### src/rtl/ppu_pkg.sv
// Shared pipeline definitions: control-word field layout, bubble value and small helpers.
package ppu_pkg;

   localparam int CW_DEF = 15;

   localparam int SHIFT_IMM   = 14;
   localparam int ALU_OP_HI   = 13;
   localparam int ALU_OP_LO   = 11;
   localparam int LOAD        = 10;
   localparam int RF_EN       = 9;
   localparam int BRANCH      = 8;
   localparam int TA          = 7;
   localparam int MEM_SIZE_HI = 6;
   localparam int MEM_SIZE_LO = 5;
   localparam int MEM_RW      = 4;
   localparam int MEM_SE      = 3;
   localparam int HI_EN       = 2;
   localparam int LO_EN       = 1;
   localparam int MEM_EN      = 0;

   localparam logic [CW_DEF-1:0] BUBBLE_CTRL = '0;

   typedef enum logic [1:0] {
      MEM_BYTE = 2'b00,
      MEM_HALF = 2'b01,
      MEM_WORD = 2'b10
   } memSizeE;

   function automatic logic [3:0] popcount8(input logic [7:0] v);
      logic [3:0] c;
      c = '0;
      for (int i = 0; i < 8; i++) begin
         c = c + {3'b000, v[i]};
      end
      return c;
   endfunction

endpackage

### src/rtl/pipe_stage_reg.sv
// One pipeline register holding {valid, ctrl, pc, insn}; a bubble clears the whole word so
// an invalid stage can never carry a live enable.
module pipe_stage_reg
   import ppu_pkg::*;
#(
   parameter int W = 32
) (
   input  logic         clk,
   input  logic         reset,
   input  logic         hold_i,
   input  logic         bubble_i,
   input  logic [W-1:0] d_i,
   output logic [W-1:0] q_o
);

   logic [W-1:0] data_q;

   // Priority: reset, then bubble (flush beats a stall hold), then hold, then load.
   always_ff @(posedge clk) begin
      if (!reset) begin
         data_q <= '0;
      end else if (bubble_i) begin
         data_q <= '0;
      end else if (!hold_i) begin
         data_q <= d_i;
      end
   end

   assign q_o = data_q;

endmodule

### src/rtl/pipe_ctrl_chain.sv
// ID..WB pipeline register chain with per-stage stall/flush, bubble insertion and
// occupancy / bubble statistics.
module pipe_ctrl_chain
   import ppu_pkg::*;
#(
   parameter int STAGES = 4,
   parameter int CW     = CW_DEF,
   parameter int AW     = 32,
   parameter int IW     = 32,
   parameter int CNT_W  = 16
) (
   input  logic                 clk,
   input  logic                 reset,
   input  logic                 in_valid,
   input  logic [CW-1:0]        in_ctrl,
   input  logic [AW-1:0]        in_pc,
   input  logic [IW-1:0]        in_insn,
   output logic                 in_ready,
   input  logic                 stall_en,
   input  logic [2:0]           stall_at,
   input  logic [STAGES-1:0]    flush,
   output logic [STAGES-1:0]    stg_valid,
   output logic [STAGES*CW-1:0] stg_ctrl,
   output logic [STAGES*AW-1:0] stg_pc,
   output logic [STAGES*IW-1:0] stg_insn,
   output logic                 retire_valid,
   output logic [3:0]           occupancy,
   output logic [CNT_W-1:0]     bubble_cnt
);

   localparam int W = 1 + CW + AW + IW;

   logic [W-1:0]      stageData [STAGES];
   logic [STAGES-1:0] nextValid;
   logic [3:0]        stallIdx;
   logic              stallAct;
   logic              bubbleIns;
   logic [3:0]        occupancy_q, occupancy_d;
   logic [CNT_W-1:0]  bubble_cnt_q, bubble_cnt_d;

   // An out-of-range stall index is ignored entirely; stalling the last stage adds no bubble.
   assign stallIdx  = {1'b0, stall_at};
   assign stallAct  = stall_en && (stallIdx < 4'(STAGES));
   assign bubbleIns = stallAct && (stallIdx < 4'(STAGES - 1));
   assign in_ready  = !stallAct;

   for (genvar i = 0; i < STAGES; i++) begin : g_stage
      logic         hold;
      logic         bubble;
      logic [W-1:0] d;

      assign hold   = stallAct && (4'(i) <= stallIdx);
      assign bubble = flush[i] || (bubbleIns && (4'(i) == stallIdx + 4'd1));

      if (i == 0) begin : g_head
         assign d = {in_valid, in_ctrl, in_pc, in_insn};
      end else begin : g_body
         assign d = stageData[i-1];
      end

      pipe_stage_reg #(.W(W)) u_reg (
         .clk      (clk),
         .reset    (reset),
         .hold_i   (hold),
         .bubble_i (bubble),
         .d_i      (d),
         .q_o      (stageData[i])
      );

      assign stg_valid[i]          = stageData[i][W-1];
      assign stg_ctrl[i*CW +: CW]  = stageData[i][AW+IW +: CW];
      assign stg_pc[i*AW +: AW]    = stageData[i][IW +: AW];
      assign stg_insn[i*IW +: IW]  = stageData[i][0 +: IW];
      assign nextValid[i]          = !bubble && (hold ? stageData[i][W-1] : d[W-1]);
   end

   always_comb begin
      occupancy_d  = popcount8(8'(nextValid));
      bubble_cnt_d = bubble_cnt_q;
      if (bubbleIns && (bubble_cnt_q != '1)) begin
         bubble_cnt_d = bubble_cnt_q + 1'b1;
      end
   end

   // Occupancy mirrors the valid bits the stages will hold after this edge.
   always_ff @(posedge clk) begin
      if (!reset) begin
         occupancy_q  <= '0;
         bubble_cnt_q <= '0;
      end else begin
         occupancy_q  <= occupancy_d;
         bubble_cnt_q <= bubble_cnt_d;
      end
   end

   assign occupancy    = occupancy_q;
   assign bubble_cnt   = bubble_cnt_q;
   assign retire_valid = stg_valid[STAGES-1] && !(stall_en && (stall_at == 3'(STAGES - 1)));

endmodule
### config.mk
export PLATFORM = asap7
export DESIGN_NAME = pipe_ctrl_chain
export DESIGN_NICKNAME = d
export VERILOG_FILES = /design/src/rtl/ppu_pkg.sv /design/src/rtl/pipe_stage_reg.sv /design/src/rtl/pipe_ctrl_chain.sv
export SDC_FILE = /design/constraint.sdc
export NUM_CORES = 1
export LEC_CHECK = 0
export BUFFER_PORTS_ARGS = -buffer_cell BUFx4_ASAP7_75t_R
export CORE_ASPECT_RATIO = 2
export CORE_MARGIN = 0.5
export CORE_UTILIZATION = 47
export CORNER = WC
export CTS_CLUSTER_DIAMETER = 15
export DETAILED_ROUTE_END_ITERATION = 6
export PLACE_DENSITY = 0.75
export SLEW_MARGIN = 20
export SYNTH_ARGS = -nofsm -noshare
export SYNTH_HDL_FRONTEND = slang
export SYNTH_SLANG_ARGS = --single-unit
### constraint.sdc
# times in ps, capacitances in fF
create_clock -name clk -period 429 [get_ports clk]
set_input_delay 0 -clock clk [delete_from_list [all_inputs] [get_ports clk]]
set_output_delay 0 -clock clk [all_outputs]
set_load 1 [all_outputs]
### asap7_excerpts/config.mk
# Excerpt of asap7/config.mk
# A value set with ?= is a default, which the design's own settings replace.
export DONT_USE_CELLS          = *x1p*_ASAP7* *xp*_ASAP7*
export DONT_USE_CELLS          += SDF* ICG*
export IO_PLACER_H             ?= M4
export IO_PLACER_V             ?= M5
export MIN_ROUTING_LAYER       ?= M2
export MIN_CLK_ROUTING_LAYER   ?= M4
export MAX_ROUTING_LAYER       ?= M7
### asap7_excerpts/tech.lef
# Excerpt of asap7/lef/asap7_tech_1x_201209.lef
LAYER M2
  TYPE ROUTING ;
  DIRECTION HORIZONTAL ;
  WIDTH 0.018 ;
  PITCH 0.045 0.036 ;
END M2
LAYER M3
  TYPE ROUTING ;
  DIRECTION VERTICAL ;
  PITCH 0.036 ;
  WIDTH 0.018 ;
END M3
LAYER M4
  TYPE ROUTING ;
  DIRECTION HORIZONTAL ;
  PITCH 0.048 ;
  WIDTH 0.024 ;
END M4
LAYER M5
  TYPE ROUTING ;
  DIRECTION VERTICAL ;
  PITCH 0.048 ;
  WIDTH 0.024 ;
END M5
LAYER M6
  TYPE ROUTING ;
  DIRECTION HORIZONTAL ;
  PITCH 0.064 ;
  WIDTH 0.032 ;
END M6
LAYER M7
  TYPE ROUTING ;
  DIRECTION VERTICAL ;
  PITCH 0.064 ;
  WIDTH 0.032 ;
  TYPE ROUTING ;
  DIRECTION VERTICAL ;
END M7
# Excerpt of asap7/lef/asap7sc7p5t_28_R_1x_220121a.lef
SITE asap7sc7p5t
  CLASS CORE ;
  SIZE 0.054 BY 0.270 ;
END asap7sc7p5t
### asap7_excerpts/setRC.tcl
# Excerpt of asap7/setRC.tcl
# Resistance in kohm and capacitance in fF, per um of wire. Final timing uses extracted values instead.
set_layer_rc -layer M2 -resistance 4.62311E-02 -capacitance 1.84542E-01
set_layer_rc -layer M3 -resistance 3.63251E-02 -capacitance 1.53955E-01
set_layer_rc -layer M4 -resistance 2.03083E-02 -capacitance 1.89434E-01
set_layer_rc -layer M5 -resistance 1.93005E-02 -capacitance 1.71593E-01
set_layer_rc -layer M6 -resistance 1.18619E-02 -capacitance 1.76146E-01
set_layer_rc -layer M7 -resistance 1.25311E-02 -capacitance 1.47030E-01
set_wire_rc -signal -resistance 3.23151E-02 -capacitance 1.73323E-01
set_wire_rc -clock -resistance 5.13971E-02 -capacitance 1.44549E-01
### asap7_excerpts/cells.lib
/* An excerpt, not the whole library; the values are those that the flow read. Cells: for some kinds
   of gate, the type with the most total area after synthesis of the first run. It also covers part
   of the worst setup path after layout of the first run. Delay tables are given for some arcs of
   that path, cut to the rows and columns near its slews and loads. Of an arc's conditions, only
   those that set its delay on the path are kept. Further tables are examples, with their first few
   index points only. Units and nominal conditions, the same in each file, are given once. Other
   cells, attributes and tables are omitted. */
/* asap7/lib/NLDM/asap7sc7p5t_AO_RVT_SS_nldm_211120.lib.gz */
library (asap7sc7p5t_AO_RVT_SS_nldm_211120) {
  delay_model : table_lookup;
  capacitive_load_unit (1,ff);
  leakage_power_unit : "1pW";
  time_unit : "1ps";
  voltage_unit : "1V";
  nom_temperature : 100;
  nom_voltage : 0.63;
  operating_conditions (PVT_0P63V_100C) {
    process : 1;
    temperature : 100;
    voltage : 0.63;
  }
  cell (AO21x1_ASAP7_75t_R) {
    area : 0.08748;
    leakage_power () {
      value : 1595.57;
    }
    pin (Y) {
      direction : output;
      function : "(A1 * A2) + (B)";
    }
    pin (A1) {
      direction : input;
      capacitance : 0.514506;
      rise_capacitance : 0.514506;
      fall_capacitance : 0.50706;
    }
    pin (A2) {
      direction : input;
      capacitance : 0.528252;
      rise_capacitance : 0.528014;
      fall_capacitance : 0.528252;
    }
    pin (B) {
      direction : input;
      capacitance : 0.529141;
      rise_capacitance : 0.525341;
      fall_capacitance : 0.529141;
    }
  }
}
/* asap7/lib/NLDM/asap7sc7p5t_INVBUF_RVT_SS_nldm_220122.lib.gz */
library (asap7sc7p5t_INVBUF_RVT_SS_nldm_211120) {
  cell (BUFx2_ASAP7_75t_R) {
    area : 0.0729;
    leakage_power () {
      value : 1885.9;
    }
    pin (Y) {
      direction : output;
      function : "A";
    }
    pin (A) {
      direction : input;
      capacitance : 0.5065;
      rise_capacitance : 0.5065;
      fall_capacitance : 0.506375;
    }
  }
}
/* asap7/lib/NLDM/asap7sc7p5t_OA_RVT_SS_nldm_211120.lib.gz */
library (asap7sc7p5t_OA_RVT_SS_nldm_211120) {
  cell (OA211x2_ASAP7_75t_R) {
    area : 0.11664;
    leakage_power () {
      value : 2244.72;
    }
    pin (Y) {
      direction : output;
      function : "(A1 * B * C) + (A2 * B * C)";
    }
    pin (A1) {
      direction : input;
      capacitance : 0.452518;
      rise_capacitance : 0.450054;
      fall_capacitance : 0.452518;
    }
    pin (A2) {
      direction : input;
      capacitance : 0.481403;
      rise_capacitance : 0.481403;
      fall_capacitance : 0.480953;
    }
    pin (B) {
      direction : input;
      capacitance : 0.364942;
      rise_capacitance : 0.364942;
      fall_capacitance : 0.359935;
    }
    pin (C) {
      direction : input;
      capacitance : 0.375156;
      rise_capacitance : 0.375156;
      fall_capacitance : 0.368269;
    }
  }
}
/* asap7/lib/NLDM/asap7sc7p5t_SEQ_RVT_SS_nldm_220123.lib */
library (asap7sc7p5t_SEQ_RVT_SS_nldm_220123) {
  lu_table_template (delay_template_7x7) {
    variable_1 : input_net_transition;
    variable_2 : total_output_net_capacitance;
  }
  power_lut_template (passive_power_template_7x1) {
    variable_1 : input_transition_time;
  }
  cell (DFFHQNx1_ASAP7_75t_R) {
    area : 0.2916;
    leakage_power () {
      value : 3148.24;
    }
    pin (QN) {
      direction : output;
      function : "IQN";
      timing () {
        related_pin : "CLK";
        timing_sense : non_unate;
        timing_type : rising_edge;
        cell_fall (delay_template_7x7) {
          index_1 ("20, 40");
          index_2 ("0.72, 1.44, 2.88");
          values ( \
            "74.375, 82.6789, 95.7604", \
            "81.2066, 89.5065, 102.591" \
          );
        }
      }
    }
    pin (CLK) {
      direction : input;
      capacitance : 0.446638;
      rise_capacitance : 0.446567;
      fall_capacitance : 0.446638;
      internal_power () {
        when : "(!D * !QN)";
        fall_power (passive_power_template_7x1) {
          index_1 ("5, 10, 20");
          values ( \
            "0.451302, 0.449199, 0.445102" \
          );
        }
      }
    }
    pin (D) {
      direction : input;
      capacitance : 0.524726;
      rise_capacitance : 0.524726;
      fall_capacitance : 0.518657;
    }
    ff (IQN,IQNN) {
      clocked_on : "CLK";
      next_state : "!D";
    }
  }
}
/* asap7/lib/NLDM/asap7sc7p5t_SIMPLE_RVT_SS_nldm_211120.lib.gz */
library (asap7sc7p5t_SIMPLE_RVT_SS_nldm_211120) {
  lu_table_template (delay_template_7x7_x1) {
    variable_1 : input_net_transition;
    variable_2 : total_output_net_capacitance;
  }
  cell (AND2x2_ASAP7_75t_R) {
    area : 0.08748;
    pin (Y) {
      direction : output;
      function : "(A * B)";
      timing () {
        related_pin : "B";
        timing_sense : positive_unate;
        timing_type : combinational;
        cell_rise (delay_template_7x7_x1) {
          index_1 ("10, 20");
          index_2 ("1.44, 2.88, 5.76");
          values ( \
            "29.6422, 35.3243, 45.3045", \
            "32.8624, 38.5289, 48.544" \
          );
        }
      }
    }
    pin (A) {
      direction : input;
      capacitance : 0.447496;
      rise_capacitance : 0.447496;
      fall_capacitance : 0.437154;
    }
    pin (B) {
      direction : input;
      capacitance : 0.490388;
      rise_capacitance : 0.489888;
      fall_capacitance : 0.490388;
    }
  }
  cell (OR5x1_ASAP7_75t_R) {
    area : 0.11664;
    pin (Y) {
      direction : output;
      function : "(A) + (B) + (C) + (D) + (E)";
      timing () {
        related_pin : "B";
        timing_sense : positive_unate;
        timing_type : combinational;
        cell_fall (delay_template_7x7_x1) {
          index_1 ("20, 40, 80");
          index_2 ("2.88, 5.76");
          values ( \
            "84.3325, 102.435", \
            "87.997, 106.074", \
            "96.0187, 114.054" \
          );
        }
      }
    }
    pin (A) {
      direction : input;
      capacitance : 0.483058;
      rise_capacitance : 0.483058;
      fall_capacitance : 0.480976;
    }
    pin (B) {
      direction : input;
      capacitance : 0.434739;
      rise_capacitance : 0.428503;
      fall_capacitance : 0.434739;
    }
    pin (C) {
      direction : input;
      capacitance : 0.433194;
      rise_capacitance : 0.425076;
      fall_capacitance : 0.433194;
    }
    pin (D) {
      direction : input;
      capacitance : 0.434474;
      rise_capacitance : 0.424912;
      fall_capacitance : 0.434474;
    }
    pin (E) {
      direction : input;
      capacitance : 0.47167;
      rise_capacitance : 0.461119;
      fall_capacitance : 0.47167;
    }
  }
  cell (XNOR2x2_ASAP7_75t_R) {
    area : 0.16038;
    pin (Y) {
      direction : output;
      function : "(A * B) + (!A * !B)";
      timing () {
        related_pin : "B";
        timing_sense : negative_unate;
        timing_type : combinational;
        when : "!A";
        cell_rise (delay_template_7x7_x1) {
          index_1 ("40, 80");
          index_2 ("1.44, 2.88, 5.76");
          values ( \
            "52.4053, 57.6436, 67.4198", \
            "60.2124, 65.4359, 75.0696" \
          );
        }
      }
    }
    pin (A) {
      direction : input;
      capacitance : 0.902191;
      rise_capacitance : 0.901377;
      fall_capacitance : 0.902191;
    }
    pin (B) {
      direction : input;
      capacitance : 0.858791;
      rise_capacitance : 0.858791;
      fall_capacitance : 0.773648;
    }
  }
}
# Word-level counts from Yosys, hierarchy flattened
# Index checks and enable logic that the tools add are counted.
[totals]
output_inout_bits = 342
reg_bits = 340
elab_cells = 57
input_bits = 90
[op_classes]
eq_ne = 5
addsub = 5
n_reduce_logical = 31
order_cmp = 5
muxes = 4
bitwise_logic = 1
[op_table]
columns = ["cell", "count"]
rows = [
  ["$add 16x1->16 const B", 1],
  ["$logic_and 1x1->1", 16],
  ["$ne 16x16->1 const B", 1],
  ["$eq 2x4->1 const A", 2],
  ["$reduce_or 2->1", 4],
  ["$le 2x3->1 const A", 2],
  ["$logic_not 1->1", 6],
  ["$add 3x1->4", 1],
  ["$add 3x1->4 const B", 1],
  ["$eq 1x4->1 const A", 1],
  ["$logic_not 4->1", 1],
  ["$logic_or 1x1->1", 4],
  ["$mux 1", 4],
  ["$add 2x1->3", 1],
  ["$eq 3x2->1 const B", 1],
  ["$le 1x3->1 const A", 1],
  ["$lt 3x2->1 const B", 1],
  ["$lt 3x3->1 const B", 1],
  ["$add 1x1->2", 1],
  ["$not 1->1", 1],
]

# Depth between registers and ports, before layout
# Gate-level depths: netlist of the first run.
[depth]
ltp_word = 10
ltp_mapped = 11
ltp_nobuf = 9

# Modules after synthesis
# A second synthesis of the first run with hierarchy kept.
[unflattened]
cells_unflattened = 1854
area_unflattened_um2 = 250.689
[modules_own_cells]
columns = ["module", "instances", "area_per_inst_um2", "cells_per_inst"]
rows = [
  ["pipe_stage_reg", 4, 58.480, 428],
  ["pipe_ctrl_chain", 1, 16.767, 142],
]

# Worst setup path after synthesis of the first run
# Ideal clock, no wire load.
[synth_path]
path_type = "input to register"
start = "in stall_at[0]"
end = "reg occupancy_q[0], in the netlist occupancy[0]"
stages = 10
setup_time_ps = 28.2
required_ps = 400.8
arrival_time_ps = 436.1
slack_ps = -35.3
n_path_buf = 2
cell_sequence = "OR2x2 > BUFx2 > NAND2x1 > BUFx2 > OA22x2 > OR2x2 > FAx1 > INVx1 > XNOR2x2 > AND2x2"
[synth_between]
elab_chain_cells = 10
word_cells_on_any_way = 38
cone_classes = "add/sub: 4; order compare: 5; eq/ne: 3; mux: 4; reduce/logical: 22"
[synth_lines]
columns = ["element", "line", "rtl"]
rows = [
  ["start: declaration", "pipe_ctrl_chain.sv:20", "input logic [2:0] stall_at,"],
  ["branches (longest 9 deep; another with $add 3x1->4)", "-", ""],
  ["$add 3x1->4 *", "ppu_pkg.sv:33", "c = c + {3'b000, v[i]};"],
  ["end signal: assignment", "pipe_ctrl_chain.sv:91", "occupancy_q <= occupancy_d;"],
  ["end: declaration", "pipe_ctrl_chain.sv:38", "logic [3:0] occupancy_q, occupancy_d;"],
]
# Every way passes the cells marked *.
# A chain may end at the register's enable or synchronous reset.

# Worst setup path after layout of the first run
[layout_path]
start = "reg bubble_cnt_q[0], in the netlist bubble_cnt[0]"
end = "reg bubble_cnt_q[10], in the netlist bubble_cnt[10]"
[layout_between]
elab_chain_cells = 2
word_cells_on_any_way = 3
cone_classes = "add/sub: 1; eq/ne: 1; reduce/logical: 1"
[layout_lines]
columns = ["element", "line", "rtl"]
rows = [
  ["start: declaration", "pipe_ctrl_chain.sv:39", "logic [CNT_W-1:0] bubble_cnt_q, bubble_cnt_d;"],
  ["start signal: assignment", "pipe_ctrl_chain.sv:92", "bubble_cnt_q <= bubble_cnt_d;"],
  ["branches (longest 2 deep; another with $add 16x1->16)", "-", ""],
]
# Parallel ways; which one is timed is not known.

# The excerpt's cells in the synthesized netlist of the first run
[synth_cells_by_type]
columns = ["cell", "count", "area_um2"]
rows = [
  ["DFFHQNx1", 339, 98.852],
  ["OA211x2", 323, 37.675],
  ["BUFx2", 445, 32.440],
  ["AO21x1", 242, 21.170],
  ["AND2x2", 8, 0.700],
  ["XNOR2x2", 4, 0.642],
  ["OR5x1", 3, 0.350],
  ["other types (25)", 500, 29.495],
  ["total", 1864, 221.324],
]

# Cell delays on the worst setup path of the routed design of the first run
# Extracted parasitics: loads include the wires, and delays are computed at the effective capacitance, not at the whole load.
[layout_path_start]
path_type = "register to register"
launch_clock_arrival_ps = 121.4
[layout_arcs]
columns = ["cell", "arc", "edge_in_out", "input_wire_delay_ps", "input_slew_ps", "fanout", "load_cap_fF", "cell_delay_ps"]
rows = [
  ["DFFHQNx1", "CLK -> QN", "rise -> fall", 0.0, 26.5, 2, 1.18, 81.9],
  ["OR5x1", "E -> Y", "fall -> fall", 0.1, 36.3, 3, 2.22, 89.2],
  ["OR5x1", "B -> Y", "fall -> fall", 0.4, 43.1, 5, 4.43, 97.6],
  ["OR3x1", "A -> Y", "fall -> fall", 1.5, 68.1, 4, 3.75, 75.0],
  ["XNOR2x2", "B -> Y", "fall -> rise", 0.3, 51.0, 1, 0.76, 52.1],
  ["AND2x2", "B -> Y", "rise -> rise", 0.1, 16.0, 1, 0.63, 28.4],
]
[layout_path_end]
arrival_time_ps = 547.9
required_ps = 528.4
slack_ps = -19.6

==> results.json, run 1 <==
{
  "status": "finished, violations left",
  "violations": "negative hold slack, negative setup slack",
  "async_flop_share_pct": 0,
  "die_h_um": 31.7,
  "syn_nets": 1955,
  "synth_common_cells": "BUFx2, INVx1, DFFHQNx1",
  "drv_cap": 0,
  "drive_above_1_share_pct": 50.8,
  "use_m3_pct": 27.1,
  "worst_pin_slew_ps": 226,
  "syn_inst": 1864,
  "fp.dieW_um": 16.3,
  "total_power_mw": 1.51,
  "dpl.hpwl_um": 3770,
  "numCtsBuffers": 17,
  "finalWirelength_um": 5450,
  "ys_types": 32,
  "initial_utilization_pct": 47.5,
  "grt_usage_pct": 12.2,
  "finClkSkew_ps": 12.5,
  "cts_sinks": 339,
  "cp_max_fo": 5,
  "drc": 0,
  "clk_pin_slew_worst_paths_ps": 27,
  "coreArea_um2": 466,
  "fin_crit_sh_pct": 105,
  "leakagePower_nw": 4210,
  "busiest_layer": "M3",
  "grt_setup_unrepaired": "yes",
  "fin_hold_ws_ps": -56.8,
  "start_kind": "flop",
  "num_rows": 113,
  "dieArea_um2": 518,
  "grt-ovfl-total": 0,
  "final-hold-violation-count": 15,
  "grt_max_degree": 82,
  "critPathKind": "flop to flop",
  "root_buffer": "BUFx8",
  "routedWlPerCell_um": 2.29,
  "finalSetupViolCount": 7,
  "synth_top_cell_by_area": "DFFHQNx1",
  "io_buffers": 430,
  "htreeDepth": 1,
  "maxSlewViolCount": 0,
  "fin_setup_tns_ps": -60.9,
  "endpoint_kind": "flop",
  "required_ps": 528,
  "synth_area_leaders": "DFFHQNx1, OA211x2, BUFx2",
  "ys.flop_type": "DFFHQNx1",
  "synth_top_area_share_pct": 44.7,
  "final_util_pct": 57.4,
  "critical_path_arrival_ps": 548,
  "ioPinCount": 432,
  "max-vdd-ir-drop_mv": 4.58,
  "grt_use_m2_pct": 24.8,
  "slew_headroom_pct": 29.2,
  "syn2layout_area_growth_pct": 20.8,
  "drtIter0Drc": 430,
  "ys_seq_area_share_pct": 44.7,
  "num_vias": 16700,
  "viasPerCell": 7.04,
  "setup_ws_ps": -19.6,
  "max_freq_mhz": 2230,
  "yosysWarnings": 1,
  "cts_tree": "built",
  "clk_path_buf_depth": 3,
  "drt_pre_antenna_iters": 4,
  "first_global_vias": 15200,
  "fin_crit_ps": 449,
  "synth.ff_latch_count": 339,
  "powerDensity_nw_per_um2": 5660,
  "synth_area_um2": 221,
  "antennaDiodeCount": 0,
  "avgSynthCellArea_um2": 0.119,
  "drtAntennaViolNets": 0,
  "fin_nets": 2231,
  "m4_usage_pct": 4.30,
  "insertion_delay_ps": 125,
  "synth.most_common_cell": "BUFx2",
  "grt_pass1_wl_um": 8060,
  "gp_congestion": 0.580,
  "hold_class": "input port to flop"
}
[worst paths after layout]
path         slack [ps]        endpoint  cells past startpoint            from
min reg2reg         104  bubble_cnt[15]                      1  bubble_cnt[15]
min                 -57   bubble_cnt[5]                      2           reset
max reg2reg         -20  bubble_cnt[10]                      5   bubble_cnt[0]
max                 -20  bubble_cnt[10]                      5   bubble_cnt[0]
[power breakdown]
part	leakage, nW	internal [mW]	total [mW]	switching, mW
clock	155	0.268	0.519	0.251
sequential	879	0.765	0.774	0.00812
combinational	3180	0.121	0.220	0.0961
total	4210	1.15	1.51	0.355
[registers in the layout (all words and copies together) (netlist names)]
register / flops
g_stage.u_reg.q_o: 320
bubble_cnt: 16
occupancy: 3
[stage by stage]
step           worst slack (ps)  cells  instance area [um^2]
2_1_floorplan             -25.3   1864                   222
3_3_place_gp              -5.52   2123                   244
3_5_place_dp              -11.1   2123                   244
4_1_cts                   -14.1   2363                   266
5_1_grt                   -27.3   2376                   267
6_report                  -19.6   2376                   267
[worst max-delay path, cell delays in order (launching register included)]
cell and delay (ps):
DFFHQNx1 82, OR5x1 89, OR5x1 98, OR3x1 75
XNOR2x2 52, AND2x2 28
[area by class of cell]
| type | count | area [um^2] |
|---|---|---|
| clock buffer | 23 | 6.72 |
| clock inverter | 6 | 0.714 |
| fill | 2172 | 199 |
| inverter | 353 | 15.5 |
| multi-input combinational | 721 | 74.1 |
| sequential | 339 | 98.9 |
| tap | 226 | 6.59 |
| tie | 1 | 0.0437 |
| timing repair buffer | 707 | 64.9 |
[layer usage]
metal	vias to the layer above	routed length (um)
M7	-	0
M6	0	4
M5	2	186
M4	226	663
M3	1260	2780
M2	8952	1810
M1	6290	-
[logic make-up (layout without fill, tap and decap cells)]
logic type / Yosys count / in the layout / synth area share (%)
and+or+nand+nor: 138 / 138 / 5.74
AOI/OAI and AO/OA: 578 / 578 / 27.3
other: 1 / 1 / 0.0198
buffers and inverters: 803 / 1089 / 21.9
xor gates and xnor gates: 4 / 4 / 0.290
adders and majority gates: 1 / 1 / 0.0922
DFF: 339 / 339 / 44.7
[timing repair]
action / in CTS / in global routing
gates resized for setup: 1 / 3
hold buffers: 210 / 8
pin swaps: 3 / 15
setup endpoints to repair: 5 / 15
hold endpoints to repair: 102 / 23
setup buffers: 1 / 5
[placed cells by master, fill, tap and decap left out, types with 5 or more instances in the layout]
cell type / count
NAND2x1: 84
OAI21x1: 5
INVx3: 6
AO21x1: 242
INVx1: 349
OA211x2: 323
BUFx2: 252
OR3x1: 9
AND2x2: 8
BUFx16f: 14
DFFHQNx1: 339
OR2x2: 7
BUFx3: 16
BUFx5: 5
BUFx6f: 5
BUFx4: 430
AND3x1: 11
Note: power is estimated with default switching activity, not from simulation.
==> inputs of run 2 (changes only) <==
SETUP_SLACK_MARGIN = 50.0   (was default)
==> results.json, run 2 (same netlist as run 1, synthesis figures left out) <==
{
  "status": "finished, violations left",
  "violations": "negative setup slack",
  "finalNonFillerCells": 2387,
  "p_seq_share_pct": 50.6,
  "swShare_pct": 23.1,
  "final_cell_mix": "BUFx4, INVx1, DFFHQNx1",
  "cts_tree": "built",
  "drc": 0,
  "grt-ovfl-total": 0,
  "htreeDepth": 1,
  "holdPathStages": 5,
  "fin_crit_ps": 447,
  "finalSetupViolCount": 8,
  "die_h_um": 31.7,
  "first_global_vias": 15200,
  "initial_utilization_pct": 47.5,
  "clk_pin_slew_worst_paths_ps": 28,
  "p_sw_mw": 0.353,
  "start_kind": "flop",
  "largest_register_ff_count": 320,
  "grt_setup_unrepaired": "yes",
  "maxSlewViolCount": 0,
  "routedWlPerCell_um": 2.27,
  "root_buffer": "BUFx8",
  "antennaDiodeCount": 0,
  "grt_max_degree": 82,
  "numCtsBuffers": 17,
  "regArea_um2": 98.9,
  "required_ps": 539,
  "drtIter0Drc": 504,
  "gp_congestion": 0.577,
  "r2r_slack_ps": -18,
  "ioPinCount": 432,
  "final_common_cell": "BUFx4",
  "p_comb_share_pct": 14.6,
  "reg2reg_depth": 6,
  "cts_sinks": 339,
  "finalWirelength_um": 5420,
  "powerDensity_nw_per_um2": 5680,
  "drive_above_1_share_pct": 51.2,
  "dpl.hpwl_um": 3770,
  "critPathKind": "flop to flop",
  "endpoint_kind": "flop",
  "hold_class": "input port to flop",
  "leakagePower_nw": 4250,
  "worst_pin_slew_ps": 227,
  "setup_ws_ps": -18.0,
  "total_power_mw": 1.53,
  "drv_cap": 0,
  "clkPwrFrac_pct": 34.8,
  "wl_m2_um": 1770,
  "fin_crit_sh_pct": 104,
  "multi_input_area_um2": 74.3,
  "power.internal_mw": 1.17,
  "cp_max_fo": 3,
  "num_vias": 16600,
  "fp.dieW_um": 16.3,
  "routed-wl-m3_um": 2790,
  "max_freq_mhz": 2240,
  "grt_pass1_wl_um": 8040,
  "drtAntennaViolNets": 0,
  "fin_setup_tns_ps": -75.1,
  "slew_headroom_pct": 29.2,
  "insertion_delay_ps": 124,
  "fillers": 2101,
  "critical_path_arrival_ps": 557,
  "viasPerCell": 6.95,
  "num_rows": 113,
  "grt_usage_pct": 12.1,
  "coreArea_um2": 466,
  "place_inst": 2128,
  "dieArea_um2": 518,
  "finClkSkew_ps": 11.3,
  "final-hold-violation-count": 0,
  "dr_wl_m4_um": 682,
  "fin_nets": 2243,
  "max-vdd-ir-drop_mv": 4.38,
  "io_buffers": 430,
  "drt_pre_antenna_iters": 6,
  "syn2layout_area_growth_pct": 21.6,
  "place_ws_ps": -8.97,
  "clk_path_buf_depth": 3
}
## run 2: through the flow
stage | hold WS (ps) | cell area, um^2 | util (%)
floorplan | -5.16 | 222 | -
global placement | 33.2 | 244 | 52.4
detailed placement | 33.5 | 244 | 52.4
CTS | 0.138 | 268 | 57.5
global route | 0.0357 | 269 | 57.7
finish | 6.96 | 269 | 57.7
## run 2: final timing paths
check,endpoint,start
max,bubble_cnt[2],bubble_cnt[0]
min,g_stage[0].u_reg.q_o[41],in_pc[9]
max reg2reg,bubble_cnt[2],bubble_cnt[0]
min reg2reg,bubble_cnt[9],bubble_cnt[8]
## run 2: area by class of cell
class | instances | share of cell area, %
inverter | 353 | 5.77
clock buffer | 23 | 2.63
tap | 226 | 2.45
sequential | 339 | 36.7
multi-input combinational | 721 | 27.6
tie | 1 | 0.0163
timing repair buffer | 719 | 24.6
clock inverter | 5 | 0.179
## run 2: power groups by stage
| stage | combinational [mW] | sequential, mW | clock, mW |
|---|---|---|---|
| after global placement | 0.190 | 0.799 | 0 |
| after global routing | 0.232 | 0.774 | 0.555 |
| final | 0.223 | 0.774 | 0.532 |
| after detailed placement | 0.192 | 0.800 | 0 |
| after CTS | 0.219 | 0.775 | 0.535 |
| after floorplan | 0.142 | 0.799 | 0 |
## run 2: what timing repair did
action                     4_1_cts  5_1_grt
pin swaps                       14        5
setup endpoints to repair       19       19
hold endpoints to repair       102        9
hold buffers                   209        9
resized for setup                5        6
setup buffers                    9        4
## run 2: metal layers
layer	share of wire, %	global-route usage (%)
M2	33	25.0
M3	51	26.8
M4	13	3.91
M5	3.2	2.78
M6	0	0
M7	0	0
## run 2: worst max-delay path, cell delays in order (launching register included)
cell and delay, ps:
DFFHQNx1 81, OR5x1 93, BUFx3 39, OR5x2 93
AND4x2 40, OR2x2 35, OA211x2 53
==> inputs of run 3 (changes only) <==
BUFFER_PORTS_ARGS = default   (was -buffer_cell BUFx4_ASAP7_75t_R)
DONT_BUFFER_PORTS = 1   (was default)
GPL_TIMING_DRIVEN = 0   (was default)
PLACE_DENSITY = 0.67   (was 0.75)
==> results.json, run 3 (same netlist as run 1, synthesis figures left out) <==
{
  "viasPerCell": 6.76,
  "grt_setup_unrepaired": "yes",
  "finalWirelength_um": 5690,
  "critical_path_arrival_ps": 552,
  "cp_max_fo": 5,
  "fillers": 2383,
  "final-hold-violation-count": 0,
  "num_rows": 113,
  "slew_headroom_pct": 49.6,
  "setup_ws_ps": -11.3,
  "max-vdd-ir-drop_mv": 4.61,
  "endpoint_kind": "flop",
  "die_h_um": 31.7,
  "grt_max_degree": 28,
  "required_ps": 540,
  "drv_cap": 0,
  "largest_register_ff_count": 320,
  "dpl.hpwl_um": 4320,
  "fp.dieW_um": 16.3,
  "syn2layout_area_growth_pct": 16.1,
  "cts_tree": "built",
  "drt_pre_antenna_iters": 4,
  "violations": "negative setup slack",
  "fin_crit_ps": 440,
  "leakagePower_nw": 3640,
  "gp_congestion": 0.612,
  "root_buffer": "BUFx8",
  "io_buffers": 0,
  "drtIter0Drc": 252,
  "drtAntennaViolNets": 0,
  "num_vias": 16300,
  "maxSlewViolCount": 0,
  "worst_pin_slew_ps": 161,
  "hold_class": "input port to flop",
  "grt_usage_pct": 12.8,
  "final_common_cell": "BUFx2",
  "drc": 0,
  "max_freq_mhz": 2270,
  "grt-ovfl-total": 0,
  "dieArea_um2": 518,
  "start_kind": "flop",
  "dpl-instance-area_um2": 228,
  "fin_crit_sh_pct": 103,
  "numCtsBuffers": 17,
  "insertion_delay_ps": 124,
  "total_power_mw": 1.46,
  "coreArea_um2": 466,
  "clk_pin_slew_worst_paths_ps": 36,
  "clk_path_buf_depth": 3,
  "first_global_vias": 15200,
  "place_inst": 2090,
  "grt_pass1_wl_um": 8220,
  "cts_sinks": 339,
  "finClkSkew_ps": 11.4,
  "initial_utilization_pct": 47.5,
  "powerDensity_nw_per_um2": 5690,
  "ioPinCount": 432,
  "htreeDepth": 1,
  "antennaDiodeCount": 0,
  "drive_above_1_share_pct": 51.8,
  "routedWlPerCell_um": 2.36,
  "finalNonFillerCells": 2415,
  "final_area_um2": 257,
  "finalSetupViolCount": 7,
  "fin_nets": 2271,
  "final_cell_mix": "BUFx2, INVx1, DFFHQNx1",
  "critPathKind": "flop to flop",
  "status": "finished, violations left"
}
==> run 3: cell count changes in the layout (fill, tap and decap cells not counted), sizes merged <==
| cell | previous run | this run |
|---|---|---|
| INV | 358 | 356 |
| BUF | 742 | 772 |
==> run 3: repair_timing <==
action / CTS / global route
setup buffers: 20 / 6
setup endpoints to repair: 18 / 19
resized for setup: 8 / 8
cloned: 0 / 0
hold endpoints to repair: 102 / 0
pin swaps: 17 / 17
hold buffers: 271 / 0
==> run 3: where the power goes <==
| part | leakage [nW] | switching [mW] | internal [mW] |
|---|---|---|---|
| clock | 138 | 0.242 | 0.242 |
| sequential | 879 | 0.00808 | 0.765 |
| combinational | 2630 | 0.0972 | 0.104 |
| total | 3640 | 0.347 | 1.11 |
==> run 3: cell type report <==
| type | count | area (um^2) | share of cell area (%) |
|---|---|---|---|
| Multi-Input combinational cell | 721 | 74.2 | 28.9 |
| Clock buffer | 25 | 6.31 | 2.46 |
| Timing Repair Buffer | 297 | 22.0 | 8.56 |
| Buffer | 450 | 33.3 | 12.9 |
| Clock inverter | 3 | 0.248 | 0.0964 |
| Sequential cell | 339 | 98.9 | 38.5 |
| Tie cell | 1 | 0.0437 | 0.0170 |
| Tap cell | 226 | 6.59 | 2.56 |
| Inverter | 353 | 15.5 | 6.04 |
==> run 3: path summary, 6_finish.rpt <==
kind	cells after the start	slack, ps	to	startpoint
setup / recovery	6	-11	bubble_cnt[11]	bubble_cnt[0]
hold / removal	6	7	bubble_cnt[12]	stall_at[2]
hold reg to reg	2	106	bubble_cnt[9]	bubble_cnt[8]
setup reg to reg	6	-11	bubble_cnt[11]	bubble_cnt[0]
==> run 3: per-stage QoR <==
step           setup slack [ps]  setup TNS, ps  util [%]  hold slack, ps
2_1_floorplan             -24.9          -86.8         -           -5.16
3_3_place_gp              -67.1           -686      49.0           -4.20
3_5_place_dp              -68.9           -739      49.0           -4.09
4_1_cts                   -14.7          -62.8      55.0           0.924
5_1_grt                   -16.4          -93.7      55.1           0.650
6_report                  -11.3          -47.6      55.1            6.71
==> run 3: worst max-delay path, cell delays in order (launching register included) <==
cell and delay, ps:
DFFHQNx1 85, OR5x1 95, OR5x1 89, OR3x1 66, BUFx6f 35, OAI21x1 17, AND3x1 38
==> run 3: layer usage <==
metal,GRT usage (%),wire [um],share of wire [%]
M5,3.20,240,4.2
M4,6.49,843,15
M3,28.7,2890,51
M2,23.5,1720,30
M6,0,0,0
M7,0,0,0
